`src/rtl/cache_arb_pkg.sv`:
```
`default_nettype none
// ============================================================================
// Module      : cache_arb_pkg
// Description : Shared types and constants for the cache bus arbiter:
//               FSM state encoding, master IDs and a granted-request helper.
// Revision    : 1.0 - initial release
// ============================================================================
package cache_arb_pkg;

    // Transaction sequencing states
    typedef enum logic [1:0] {
        IDLE = 2'b00,
        ADDR = 2'b01,
        DATA = 2'b10
    } state_t;

    // Master identifiers held in the grant register
    localparam logic GNT_INST = 1'b0;
    localparam logic GNT_DATA = 1'b1;

    // Request line of whichever master currently owns the grant
    function automatic logic gnt_req(input logic gnt,
                                     input logic inst_req,
                                     input logic data_req);
        return (gnt == GNT_DATA) ? data_req : inst_req;
    endfunction

endpackage
`default_nettype wire

```
`src/rtl/cache_arb_pick.sv`:
```
`default_nettype none
// ============================================================================
// Module      : cache_arb_pick
// Description : Combinational winner selection between the i-cache and
//               d-cache requests. Fixed data priority by default; with
//               CACHE_ARB_RR_EN defined, simultaneous requests go to the
//               master that was not granted last.
// Revision    : 1.0 - initial release
// ============================================================================
module cache_arb_pick
    import cache_arb_pkg::*;
(
    input  logic inst_req,
    input  logic data_req,
`ifdef CACHE_ARB_RR_EN
    input  logic last_gnt,
`endif
    output logic winner
);

    // Pick the winner; with no request at all the result defaults to data
    always_comb begin
        winner = GNT_DATA;
`ifdef CACHE_ARB_RR_EN
        if (inst_req && data_req) begin
            winner = (last_gnt == GNT_DATA) ? GNT_INST : GNT_DATA;
        end else if (inst_req) begin
            winner = GNT_INST;
        end
`else
        if (!data_req && inst_req) begin
            winner = GNT_INST;
        end
`endif
    end

endmodule
`default_nettype wire

```
`src/rtl/cache_bus_arbiter.sv`:
```
`default_nettype none
// ============================================================================
// Module      : cache_bus_arbiter
// Description : Shares one sram-like bus to the AXI bridge between the
//               i-cache and d-cache masters. One transaction outstanding at
//               a time, sequenced IDLE -> ADDR -> DATA. Optional macro
//               CACHE_ARB_RR_EN enables round-robin arbitration.
// Revision    : 1.0 - initial release
// ============================================================================
module cache_bus_arbiter
    import cache_arb_pkg::*;
#(
    parameter int ADDR_WIDTH = 32,
    parameter int DATA_WIDTH = 32
)(
    input  logic                  clk,
    input  logic                  rst,
    // i-cache master (read only)
    input  logic                  inst_req,
    input  logic [1:0]            inst_size,
    input  logic [ADDR_WIDTH-1:0] inst_addr,
    output logic [DATA_WIDTH-1:0] inst_rdata,
    output logic                  inst_addr_ok,
    output logic                  inst_data_ok,
    // d-cache master
    input  logic                  data_req,
    input  logic                  data_wr,
    input  logic [1:0]            data_size,
    input  logic [ADDR_WIDTH-1:0] data_addr,
    input  logic [DATA_WIDTH-1:0] data_wdata,
    output logic [DATA_WIDTH-1:0] data_rdata,
    output logic                  data_addr_ok,
    output logic                  data_data_ok,
    // bridge side
    output logic                  mem_req,
    output logic                  mem_wr,
    output logic [1:0]            mem_size,
    output logic [ADDR_WIDTH-1:0] mem_addr,
    output logic [DATA_WIDTH-1:0] mem_wdata,
    input  logic [DATA_WIDTH-1:0] mem_rdata,
    input  logic                  mem_addr_ok,
    input  logic                  mem_data_ok
);

    state_t r_state_q, r_state_d;
    logic   r_gnt_q,   r_gnt_d;
    logic   w_winner;
    logic   w_gnt_req;
`ifdef CACHE_ARB_RR_EN
    logic   r_last_gnt_q, r_last_gnt_d;
`endif

    cache_arb_pick u_pick (
        .inst_req (inst_req),
`ifdef CACHE_ARB_RR_EN
        .last_gnt (r_last_gnt_q),
`endif
        .data_req (data_req),
        .winner   (w_winner)
    );

    assign w_gnt_req = gnt_req(r_gnt_q, inst_req, data_req);

    // Read data is shared by both masters; only data_ok qualifies it
    assign inst_rdata = mem_rdata;
    assign data_rdata = mem_rdata;

    // Next state: grant is only reloaded in IDLE; a dropped request in ADDR aborts
    always_comb begin
        r_state_d = r_state_q;
        r_gnt_d   = r_gnt_q;
`ifdef CACHE_ARB_RR_EN
        r_last_gnt_d = r_last_gnt_q;
`endif
        case (r_state_q)
            IDLE: begin
                if (inst_req || data_req) begin
                    r_gnt_d   = w_winner;
                    r_state_d = ADDR;
                end
            end
            ADDR: begin
                if (!w_gnt_req) begin
                    r_state_d = IDLE;
                end else if (mem_addr_ok) begin
                    r_state_d = DATA;
`ifdef CACHE_ARB_RR_EN
                    r_last_gnt_d = r_gnt_q;
`endif
                end
            end
            DATA: begin
                if (mem_data_ok) begin
                    r_state_d = IDLE;
                end
            end
            default: r_state_d = IDLE;
        endcase
    end

    // State, grant and round-robin history registers
    always_ff @(posedge clk or posedge rst) begin
        if (rst) begin
            r_state_q <= IDLE;
            r_gnt_q   <= GNT_DATA;
`ifdef CACHE_ARB_RR_EN
            r_last_gnt_q <= GNT_DATA;
`endif
        end else begin
            r_state_q <= r_state_d;
            r_gnt_q   <= r_gnt_d;
`ifdef CACHE_ARB_RR_EN
            r_last_gnt_q <= r_last_gnt_d;
`endif
        end
    end

    // Bus muxing and handshake steering; everything is forced to 0 outside its phase
    always_comb begin
        mem_req      = 1'b0;
        mem_wr       = 1'b0;
        mem_size     = 2'b00;
        mem_addr     = '0;
        mem_wdata    = '0;
        inst_addr_ok = 1'b0;
        inst_data_ok = 1'b0;
        data_addr_ok = 1'b0;
        data_data_ok = 1'b0;
        case (r_state_q)
            ADDR: begin
                mem_req = w_gnt_req;
                if (r_gnt_q == GNT_DATA) begin
                    mem_wr       = data_wr;
                    mem_size     = data_size;
                    mem_addr     = data_addr;
                    mem_wdata    = data_wdata;
                    data_addr_ok = mem_addr_ok;
                end else begin
                    mem_size     = inst_size;
                    mem_addr     = inst_addr;
                    inst_addr_ok = mem_addr_ok;
                end
            end
            DATA: begin
                if (r_gnt_q == GNT_DATA) begin
                    data_data_ok = mem_data_ok;
                end else begin
                    inst_data_ok = mem_data_ok;
                end
            end
            default: ;
        endcase
    end

endmodule
`default_nettype wire

```
`config.mk`:
```
export PLATFORM = ihp-sg13g2
export DESIGN_NAME = cache_bus_arbiter
export DESIGN_NICKNAME = d
export VERILOG_FILES = /design/src/rtl/cache_arb_pkg.sv /design/src/rtl/cache_arb_pick.sv /design/src/rtl/cache_bus_arbiter.sv
export SDC_FILE = /design/constraint.sdc
export NUM_CORES = 1
export LEC_CHECK = 0
export BUFFER_PORTS_ARGS = -buffer_cell sg13g2_buf_2
export CAP_MARGIN = 0
export CORE_ASPECT_RATIO = 0.9
export CORE_MARGIN = 17
export CORE_UTILIZATION = 28
export CTS_CLUSTER_SIZE = 6
export DETAILED_ROUTE_END_ITERATION = 16
export GPL_TIMING_DRIVEN = 0
export PLACE_DENSITY = 0.83
export SYNTH_ARGS = -nofsm -noshare
export SYNTH_HDL_FRONTEND = slang
export SYNTH_HIERARCHICAL = 1
export SYNTH_SLANG_ARGS = --single-unit
```
`constraint.sdc`:
```
create_clock -name clk -period 1.18 [get_ports clk]
set_input_delay 0.236 -clock clk [delete_from_list [all_inputs] [get_ports clk]]
set_output_delay 0.236 -clock clk [all_outputs]
set_load 0.05 [all_outputs]
```
---- After elaboration in Yosys (flattened, before gate mapping) ----
Cells that the tools add are included.
storage, ports and cells
  flip-flop bits (word level) ............. 3
  logic and storage cells ................. 37
operators by class
  mux-type cells .......................... 24
  reduce and logical (&&, ||, !) cells .... 6
  equality and inequality tests ........... 5
operator list
  cell                number
  $mux 32             4
  $mux 1              13
  $mux 2              6
  $pmux 2 s3          1
  $ne 2x2->1 const B  2
  $ne 3x3->1 const B  1
  $reduce_and 3->1    1
  $eq 2x1->1 const B  1
  $eq 2x2->1 const B  1
  $logic_not 2->1     1
  $reduce_and 2->1    1
  $logic_and 1x1->1   1
  $logic_not 1->1     1
  $logic_or 1x1->1    1

---- Logic depth before layout (Yosys ltp) ----
Gate-level depths: netlist of the first run.
  word-level depth ........................ 3
  gate-level depth with buffers ........... 6
  gate-level depth less buffers ........... 3

---- Cells and area by module ----
Netlist of the first run, hierarchy kept.
by module, submodules not included
  module             area each (um2)  times used  seq. area each (um2)  cells an instance
  cache_bus_arbiter  2133.7           1           147.0                 237
  cache_arb_pick     9.1              1           0.0                   1

---- Worst setup path before layout of the first run ----
OpenSTA, ideal clock, no wires.
  path type ............................... register to output
  start ................................... register r_gnt_q
  end ..................................... output inst_addr_ok
  data required time ...................... 0.944 ns
  slack ................................... 0.055 ns
  cell stages (with the launch flop) ...... 6
  data arrival time ....................... 0.889 ns
  path through ............................ dfrbpq_1 buf_2 nand3b_1 buf_2 buf_2 nor2_1
on the way
  longest elaborated chain between the ends .. 2
ends and longest elaborated chain
  element                 line                      source
  from (decl)             cache_bus_arbiter.sv:46   logic r_gnt_q, r_gnt_d;
  from (signal assigned)  cache_bus_arbiter.sv:111  r_gnt_q <= r_gnt_d;
  $mux 1                  cache_bus_arbiter.sv:132  if (r_gnt_q == GNT_DATA) begin
  $mux 1                  cache_bus_arbiter.sv:129  case (r_state_q)
  to (decl)               cache_bus_arbiter.sv:23   output logic inst_addr_ok,
No other way between the ends.

---- Worst setup path after layout of the first run ----
  start ................................... register r_state_q[1]
  end ..................................... output mem_wdata[6]
on the way
  longest elaborated chain between the ends .. 2
ends and longest elaborated chain
  element                 line                      source
  from (decl)             cache_bus_arbiter.sv:45   state_t r_state_q, r_state_d;
  from (signal assigned)  cache_bus_arbiter.sv:110  r_state_q <= r_state_d;
  $eq 2x1->1              cache_bus_arbiter.sv:129
  $mux 32                 cache_bus_arbiter.sv:129
  to (decl)               cache_bus_arbiter.sv:39   output logic [DATA_WIDTH-1:0] mem_wdata,
No other way between the ends.

==> impl_metrics.yaml, run 1 <==
outcome:
  outcome: "finished, violations left"
  violations: "negative setup slack"
yosys:
  syn_area_mm2: 0.00214
  syn-num-nets: 377
  yosysTopAreaCell: "buf_1"
  ys_seq_elements: 3
  yosysWarnings: 4
  yosysUniqueCellTypes: 20
  synth_area_per_cell_um2: 9.00
  synth_area_leaders: "buf_1 23%, a21o_1 20%, and2_1 14%"
  yosysSeqAreaShare_pct: 6.86
  synth_cells: 238
  synth_ff_type: "dfrbpq_1"
  synth_top_area_share_pct: 22.7
placed_design:
  gp_congestion: 0.637
  placed_area_mm2: 0.00441
  hpwl_mm: 10.8
  io_buffers: 242
worst_setup_path:
  r2r-start: "r_state_q[1]$_DFFE_PP0P_"
  cp-end-kind: "output pin"
  worstPathMaxFanout: 8
  reg2reg_setup_slack_ns: 0.38
  r2r_end: "r_state_q[1]$_DFFE_PP0P_"
  slowest_delay_ns: 0.19
  ff2ff_path_depth: 5
  critPathMostFrequentCell: "buf_16"
  critPathRequiredTime_ns: 0.94
  cp.arrival_ns: 1.09
  crit_chain: "nand2b_2, nor2_2, buf_8, buf_16, buf_16, buf_16, and2_2, buf_8"
  cp-start-kind: "flop"
  critical_path_class: "flop to output pin"
  cpMaxStageDelayCell: "dfrbpq_2"
route:
  dr_total_vias: 2468
  postRouteAntennaNets: 0
  wire_per_inst_um: 31.2
  drtIter0Drc: 176
  first_pass_iters: 4
  drc: 0
  viasPerCell: 4.79
  routed_wl_mm: 16.1
final_layout:
  n_antenna_cell: 0
  syn2layout_area_growth_pct: 199
  layout_common_cells: "176 x buf_2, 85 x buf_8, 76 x buf_1"
  design_area_mm2: 0.00640
  nets: 655
  layout_commonest_cell: "buf_2"
  drive_above_1_share_pct: 63.3
timing:
  hold_viol: 0
  maxSlewViolCount: 0
  fin_tns_setup_ns: -7.32
  period_share_pct: 112
  fin_worst_skew_ns: 0.000133
  fin_ws_ns: -0.143
  max_freq_mhz: 756
  setup_viol: 68
  fin_crit_ns: 1.32
  rsz0062_at_grt: "yes"
  drv_fanout: 0
  relSlewSlack_pct: 94.5
  worst_pin_slew_ns: 0.137
clocking:
  cts.sinks: 3
  cts_root_buf: "buf_4"
  cts_tree: "built"
  cts_buffer_depth: 2
  clk_pin_slew_ns: 0.03
  htreeDepth: 1
  hold_buffers: 0
  cts_buffers: 3
  clk_latency_ns: 0.15
global_routing:
  grt_pass1_wl_mm: 21.1
  grt_usage_pct: 13.3
  overflow: 0
  antenna_found_initial: 0
  grt_max_degree: 9
  grt_pass1_vias: 2395
hold_path:
  whs_endpoint: "r_state_q[0]$_DFFE_PP0P_"
  holdCritStartpoint: "mem_addr_ok"
  hold_depth: 3
  hold_class: "input port to flop"
die:
  pin_count: 275
  die_w_um: 126
  core_mm2: 0.00728
  nWellTaps: 0
  fp.dieH_um: 117
  die-area_mm2: 0.0148
  initial_utilization_pct: 29.4
  rows: 21
pwr:
  p_total_uw: 7240
  ir_drop_uv: 14100
  leakage_uw: 0.168
  p_per_area_mw_per_mm2: 1130
job:
  maxCapViolCount: 0
-- worst max-delay path by stage --
stage | end | from | slack, ns | cells past startpoint
floorplan | inst_addr_ok | r_gnt_q$_DFFE_PP1P_ | 0.05 | 5
global placement | mem_wdata[1] | r_state_q[1]$_DFFE_PP0P_ | -0.05 | 6
CTS | mem_wdata[27] | r_state_q[1]$_DFFE_PP0P_ | -0.13 | 8
finish | mem_wdata[6] | r_state_q[1]$_DFFE_PP0P_ | -0.14 | 8
global route | mem_addr[12] | r_state_q[1]$_DFFE_PP0P_ | -0.24 | 8
detailed placement | mem_wdata[2] | r_state_q[1]$_DFFE_PP0P_ | -0.44 | 8
-- layer usage --
layer   part of all wire, %  wire length (um)  vias to the layer above  track usage, %
Metal5                    0                 0                        -               0
Metal4                  5.0               811                        0           0.254
Metal3                   43              6890                      124            19.9
Metal2                   52              8390                     1139            35.0
Metal1                    -                 -                     1205               -
-- worst max-delay path: cells and delay by family (launching register included) --
family | cells | cell delay (ns)
buffers and inverters | 5 | 0.41
AND/OR/NAND/NOR | 3 | 0.33
flip-flops | 1 | 0.19
-- cell usage after synthesis, types with 2 or more instances --
cell type	instances
nor2b_1	2
o21ai_1	3
inv_1	37
a21o_1	34
dfrbpq_1	3
nor2_1	38
buf_1	67
buf_2	5
or2_1	2
buf_8	3
nand2b_1	3
and2_1	33
-- where the power goes --
group	internal (uW)	total, uW	switching, uW
sequential	203	227	23.6
combinational	3610	6880	3270
clock	94.8	133	38.1
total	3910	7240	3330
-- layout make-up --
type,count,area [um2]
repair buffers,274,3890
inverters,37,201
plain buffers,75,780
clock inverters,1,5.44
multi-input cells,122,1330
fillers,221,878
clock buffers,3,43.5
flip-flops and latches,3,151
-- kinds of logic (layout without fill, tap and decap cells) --
kind of cell,Yosys count,in the layout,synth area share [%]
flops,3,3,6.86
mux,1,1,0.847
buf+inv,113,390,38.2
simple gates,83,83,32.3
compound gates,38,38,21.8
-- flip-flops by register name (all words and copies together), names as in the netlist --
name	flops
r_state_q	2
r_gnt_q	1
-- timing repair --
item | 4_1_cts | 5_1_grt
gates resized for setup | 204 | 53
setup buffers | 20 | 10
gates cloned | 0 | 0
pin swaps | 40 | 9
setup endpoints to repair | 68 | 70
-- per-stage QoR --
stage                     setup slack (ns)  hold WS [ns]  utilization [%]  instances
after floorplan                     0.0547         0.346                -        238
after global placement             -0.0453         0.381             59.6        480
after detailed placement            -0.443         0.377             60.6        490
after CTS                           -0.132         0.282             83.2        512
after global routing                -0.236         0.289             87.9        515
final                               -0.143         0.292             87.9        515
(Power assumes the default switching activity.)
==> run 2, diff against run 1 <==
RECOVER_POWER = 100   (was not set)
==> run 2 against run 1 <==
- the flow still finishes with violations (negative setup slack)
- non-clock buffer count unchanged
- sequential share of layout area barely moved
- final cell count is the same
- setup slack worse by 0.00096 ns
- global-route usage unchanged
- clock skew barely moved
- hold slack about the same
- via count up 0.36%
- critical endpoint is now mem_addr[12]
- largest cell class unchanged
- largest power group unchanged
- highest routed layer unchanged
==> impl_metrics.yaml, run 2 (synthesis gave the netlist of run 1 again) <==
pwr:
  leakage_uw: 0.166
  p_sw_share_pct: 46.2
  intPower_uw: 3880
  p_switching_uw: 3340
  p_comb_share_pct: 95.0
  p_per_area_mw_per_mm2: 1150
  ir_drop_uv: 14200
  pwr-share-seq_pct: 3.1
  p_clk_share_pct: 1.8
global_routing:
  grt_max_degree: 9
  metal4_usage_pct: 0.254
  overflow: 0
  grtUsagemetal2_pct: 35.0
  grt_pass1_wl_mm: 21.1
  grt_pass1_vias: 2395
  grt_usage_pct: 13.3
  globalRoute.busiestLayer: "Metal2"
  antenna_found_initial: 0
  grt_use_metal3_pct: 19.9
route:
  postRouteAntennaNets: 0
  routed_wl_mm: 16.1
  drtIter0Drc: 186
  dr_total_vias: 2477
  first_pass_iters: 4
  wire_per_inst_um: 31.2
  viasPerCell: 4.81
  drc: 0
die:
  fp.dieH_um: 117
  rows: 21
  die_w_um: 126
  die-area_mm2: 0.0148
  nWellTaps: 0
  core_mm2: 0.00728
  pin_count: 275
  initial_utilization_pct: 29.4
final_layout:
  drive_above_1_share_pct: 50.9
  final_core_util_pct: 86.3
  layout_common_cells: "140 x buf_1, 112 x buf_2, 85 x buf_8"
  regMostFlops: "r_state_q"
  largest_register_ffs: 2
  layout_commonest_cell: "buf_1"
  syn2layout_area_growth_pct: 193
  n_fill_cell: 266
  reg_top3: "r_state_q x2, r_gnt_q x1"
  nets: 655
  n_antenna_cell: 0
timing:
  relSlewSlack_pct: 90.2
  period_share_pct: 112
  max_freq_mhz: 755
  fin_ws_ns: -0.144
  maxSlewViolCount: 0
  rsz0062_at_grt: "yes"
  worst_pin_slew_ns: 0.246
  drv_fanout: 0
  fin_worst_skew_ns: 0.000209
  setup_viol: 68
  hold_viol: 0
  fin_crit_ns: 1.32
outcome:
  outcome: "finished, violations left"
  violations: "negative setup slack"
worst_setup_path:
  cp-start-kind: "flop"
  crit_cells: 8
  endpoint: "mem_addr[12]"
  critical_path_class: "flop to output pin"
  path_delay_family: "buffers and inverters"
  cpMaxStageDelayCell: "dfrbpq_2"
  reg2reg_setup_slack_ns: 0.38
  critPathMostFrequentCell: "buf_8"
  worstPathMaxFanout: 5
  path_buf_inv: 5
  cp.arrival_ns: 1.09
  cp-end-kind: "output pin"
  slowest_delay_ns: 0.19
  r2r_end: "r_state_q[1]$_DFFE_PP0P_"
  r2r-start: "r_state_q[1]$_DFFE_PP0P_"
  critPathRequiredTime_ns: 0.94
  ff2ff_path_depth: 5
  crit_chain: "buf_1, nand3b_1, buf_4, buf_8, buf_8, nor2_2, a21o_1, buf_8"
  critPathLaunch: "r_state_q[1]$_DFFE_PP0P_"
hold_path:
  hold_class: "input port to flop"
  holdCritStartpoint: "mem_addr_ok"
job:
  maxCapViolCount: 0
clocking:
  cts_tree: "built"
  clk_pin_slew_ns: 0.03
  cts_buffer_depth: 2
  hold_buffers: 0
  clk_latency_ns: 0.15
  cts.sinks: 3
  cts_root_buf: "buf_4"
  htreeDepth: 1
  cts_buffers: 3
placed_design:
  io_buffers: 242
  dp_slack_ns: -0.443
  gp_congestion: 0.637
  hpwl_mm: 10.8
run 2: cell types whose count changed in the layout (fill, tap and decap cells not counted):
cell / change
buf_1: +64
buf_2: -64
run 2: routing by layer:
layer	wire [um]	up-vias
Metal4	779	0
Metal2	8370	1156
Metal1	-	1205
Metal5	0	-
Metal3	6930	116
run 2: timing repair:
action                                  4_1_cts  5_1_grt
gates resized for setup                     204       53
endpoints found under the setup margin       68       70
pin swaps                                    40        9
setup buffers                                20       10
run 2: per-stage QoR:
step / cells / instance area, um2 / hold slack (ns) / power [uW] / TNS (ns)
floorplan: 238 / 2140 / 0.346 / 2990 / 0
global placement: 480 / 4340 / 0.381 / 4050 / -1.17
detailed placement: 490 / 4410 / 0.377 / 4170 / -15.84
CTS: 512 / 6050 / 0.282 / 6570 / -6.98
global route: 515 / 6280 / 0.289 / 7440 / -12.30
finish: 515 / 6280 / 0.292 / 7220 / -7.39
run 2: power groups by stage:
stage / Combinational, uW / Clock [uW] / Sequential [uW]
floorplan: 2780 / 0 / 212
global placement: 3830 / 0 / 217
detailed placement: 3950 / 0 / 218
CTS: 6220 / 134 / 223
global route: 7060 / 143 / 233
finish: 6860 / 133 / 227
run 2: cell type report:
type                            instances  area (um2)  share of cell area [%]
Inverter                               37         201                    3.21
Multi-Input combinational cell        122        1330                    21.2
Clock inverter                          1        5.44                  0.0866
Timing Repair Buffer                  274        3770                    60.0
Clock buffer                            3        43.5                   0.693
Sequential cell                         3         151                    2.40
Buffer                                 75         780                    12.4
run 2: worst min-delay path, cell delays in order:
cell     delay [ns]
buf_2          0.06
or2_1          0.07
o21ai_1        0.05
run 2: worst min path at each step:
stage	slack, ns	end	cells after the start
floorplan	0.35	r_state_q[0]$_DFFE_PP0P_	2
global placement	0.38	r_state_q[0]$_DFFE_PP0P_	2
detailed placement	0.38	r_state_q[0]$_DFFE_PP0P_	2
CTS	0.28	r_state_q[0]$_DFFE_PP0P_	3
global route	0.29	r_state_q[0]$_DFFE_PP0P_	3
finish	0.29	r_state_q[0]$_DFFE_PP0P_	3
==> run 3, diff against run 2 <==
ABC_AREA = 1   (was not set)
CORE_UTILIZATION = 27   (was 28)
PLACE_DENSITY = 0.82   (was 0.83)
==> run 3 against run 2 <==
- the flow still finishes with violations (negative setup slack)
- via count rose by 0.20%
- non-clock buffer count is 5 higher
- clock skew rose by 0.0015 ns
- power decreased by 13%
- count of clock-buffer cells in the layout did not move
- maximum frequency up 4.2%
- sequential share of layout area is 0.13 points higher
- utilization fell by 3.4 points
- routed wire length fell by 4.7%
- critical path type unchanged
- critical endpoint is now mem_addr[16]
==> impl_metrics.yaml, run 3 <==
outcome:
  outcome: "finished, violations left"
  violations: "negative setup slack"
worst_setup_path:
  path_buf_inv: 5
  slowest_delay_ns: 0.19
  cpMaxStageDelayCell: "dfrbpq_2"
  critical_path_class: "flop to output pin"
  path_delay_family: "buffers and inverters"
  worstPathMaxFanout: 8
  cp-end-kind: "output pin"
  crit_chain: "inv_4, nand2_2, nor2_2, buf_8, buf_16, buf_16, nand2_2, o21ai_1, buf_4"
  cp-start-kind: "flop"
  critPathRequiredTime_ns: 0.94
  cp.arrival_ns: 1.04
pwr:
  p_sw_share_pct: 50.3
  p_clk_share_pct: 2.1
  leakage_uw: 0.166
  pwr-share-seq_pct: 3.7
  p_per_area_mw_per_mm2: 1050
  p_switching_uw: 3180
  ir_drop_uv: 8140
  intPower_uw: 3140
  p_comb_share_pct: 94.3
clocking:
  htreeDepth: 1
  clk_pin_slew_ns: 0.03
  cts.sinks: 3
  cts_root_buf: "buf_4"
  clk_latency_ns: 0.15
  cts_buffer_depth: 2
  cts_tree: "built"
  cts_buffers: 3
  hold_buffers: 0
yosys:
  ys_seq_elements: 3
  syn-num-nets: 382
  yosysTopAreaCell: "buf_1"
  syn_area_mm2: 0.00206
  yosys-top-cells-count: "67 x buf_1, 41 x nand2_1, 38 x inv_1"
  yosysUniqueCellTypes: 18
  synth_area_per_cell_um2: 8.46
  yosysWarnings: 4
  synth_ff_type: "dfrbpq_1"
  synth_cells: 243
  yosysSeqAreaShare_pct: 7.15
  yosysMostFrequentCell: "buf_1"
  synth_area_leaders: "buf_1 24%, o21ai_1 16%, nor2b_1 15%"
  synth_top_area_share_pct: 23.7
final_layout:
  nets: 667
  seqCellArea_um2: 152
  layout_commonest_cell: "buf_1"
  largest_register_ffs: 2
  drive_above_1_share_pct: 52.8
  n_antenna_cell: 0
  multiInputGateArea_mm2: 0.00129
  syn2layout_area_growth_pct: 194
  reg_top3: "r_state_q x2, r_gnt_q x1"
  regMostFlops: "r_state_q"
  layout_common_cells: "147 x buf_1, 111 x buf_2, 44 x buf_8"
  n_fill_cell: 306
  fin_cells: 527
timing:
  setup_viol: 61
  maxSlewViolCount: 0
  period_share_pct: 108
  fin_crit_ns: 1.27
  fin_ws_ns: -0.0910
  hold_viol: 0
  relSlewSlack_pct: 90.2
  fin_worst_skew_ns: 0.00173
  rsz0062_at_grt: "yes"
  max_freq_mhz: 787
  drv_fanout: 0
  worst_pin_slew_ns: 0.245
die:
  die_w_um: 126
  fp.dieH_um: 117
  rows: 21
  pin_count: 275
  initial_utilization_pct: 28.2
  core_mm2: 0.00728
  die-area_mm2: 0.0147
  nWellTaps: 0
placed_design:
  gp_congestion: 0.631
  dp_slack_ns: -0.238
  io_buffers: 242
  hpwl_mm: 10.7
  place_inst: 494
route:
  dr_wl_metal3_mm: 6.08
  postRouteAntennaNets: 0
  first_pass_iters: 6
  viasPerCell: 4.71
  metal4WireLength_mm: 1.06
  routed_wl_mm: 15.3
  wire_per_inst_um: 29.1
  wl_metal2_mm: 8.18
  drtIter0Drc: 118
  dr_total_vias: 2482
  drc: 0
global_routing:
  overflow: 0
  grt_usage_pct: 12.1
  antenna_found_initial: 0
  grt_pass1_wl_mm: 19.4
  grt_max_degree: 9
  grt_pass1_vias: 2317
hold_path:
  hold_class: "input port to flop"
job:
  maxCapViolCount: 0
## run 3: changes by cell type in the layout (fill, tap and decap cells not counted), sizes merged, moves of 3 or more
cell and change:
nor2b +31, nand2b -3, o21ai +33, nand2 +42, inv +4, buf +5
nor2 -33, a21o -34, and2 -33
## run 3: worst paths after layout
kind	start	endpoint	slack, ns	depth (start not counted)
min in group asynchronous	rst	r_gnt_q$_DFFE_PP1P_	0.33	2
max	r_state_q[1]$_DFFE_PP0P_	mem_addr[16]	-0.09	9
max reg2reg	r_state_q[1]$_DFFE_PP0P_	r_state_q[0]$_DFFE_PP0P_	0.20	10
min	mem_addr_ok	r_state_q[1]$_DFFE_PP0P_	0.27	3
max in group asynchronous	rst	r_state_q[0]$_DFFE_PP0P_	0.82	2
min reg2reg	r_gnt_q$_DFFE_PP1P_	r_gnt_q$_DFFE_PP1P_	0.44	3
## run 3: stage by stage
step / hold slack, ns / utilization (%) / area, um2 / power [uW] / setup TNS [ns]
global route: 0.280 / 82.9 / 6040 / 6540 / -5.88
detailed placement: 0.337 / 60.2 / 4380 / 3850 / -10.09
floorplan: 0.312 / - / 2120 / 2760 / -1.42
global placement: 0.323 / 59.3 / 4320 / 3740 / -0.927
finish: 0.273 / 82.9 / 6040 / 6310 / -3.36
CTS: 0.274 / 77.0 / 5610 / 5470 / -1.64
## run 3: routing by layer
layer   GRT usage (%)  vias to the layer above  share of wire [%]
Metal5              0                        -                  0
Metal4         0.0634                        0                6.9
Metal3           16.8                      126                 40
Metal2           33.6                     1121                 53
Metal1              -                     1235                  -
## run 3: area by class of cell
class / instances / share of cell area [%]
buffer: 74 / 13.6
clock buffer: 3 / 0.721
clock inverter: 1 / 0.0902
inverter: 41 / 4.03
multi-input combinational: 125 / 21.4
sequential: 3 / 2.52
timing repair buffer: 280 / 57.6
## run 3: power by group through the flow
stage	Combinational (uW)	Sequential [uW]	Clock (uW)
floorplan	2530	231	0
global placement	3500	236	0
detailed placement	3610	239	0
CTS	5110	229	130
global route	6160	236	136
finish	5950	232	131
## run 3: logic make-up after synthesis
logic type      count (synthesis)  synth area share (%)
compound gates                 38                  16.8
flops                           3                  7.15
buf+inv                       115                  41.1
simple gates                   87                  35.0
## run 3: what timing repair did
item / 4_1_cts / 5_1_grt
gates resized for setup: 144 / 68
setup buffers: 24 / 7
pin swaps: 5 / 3
endpoints found under the hold margin: 0 / 0
setup endpoints to repair: 69 / 70
## run 3: worst reg2reg max path: cells and delay by family (launching register included)
family          cells  stage delay (ns)
compound gates      1             0.09
buf+inv             6             0.43
flops               1             0.19
simple gates        3             0.13
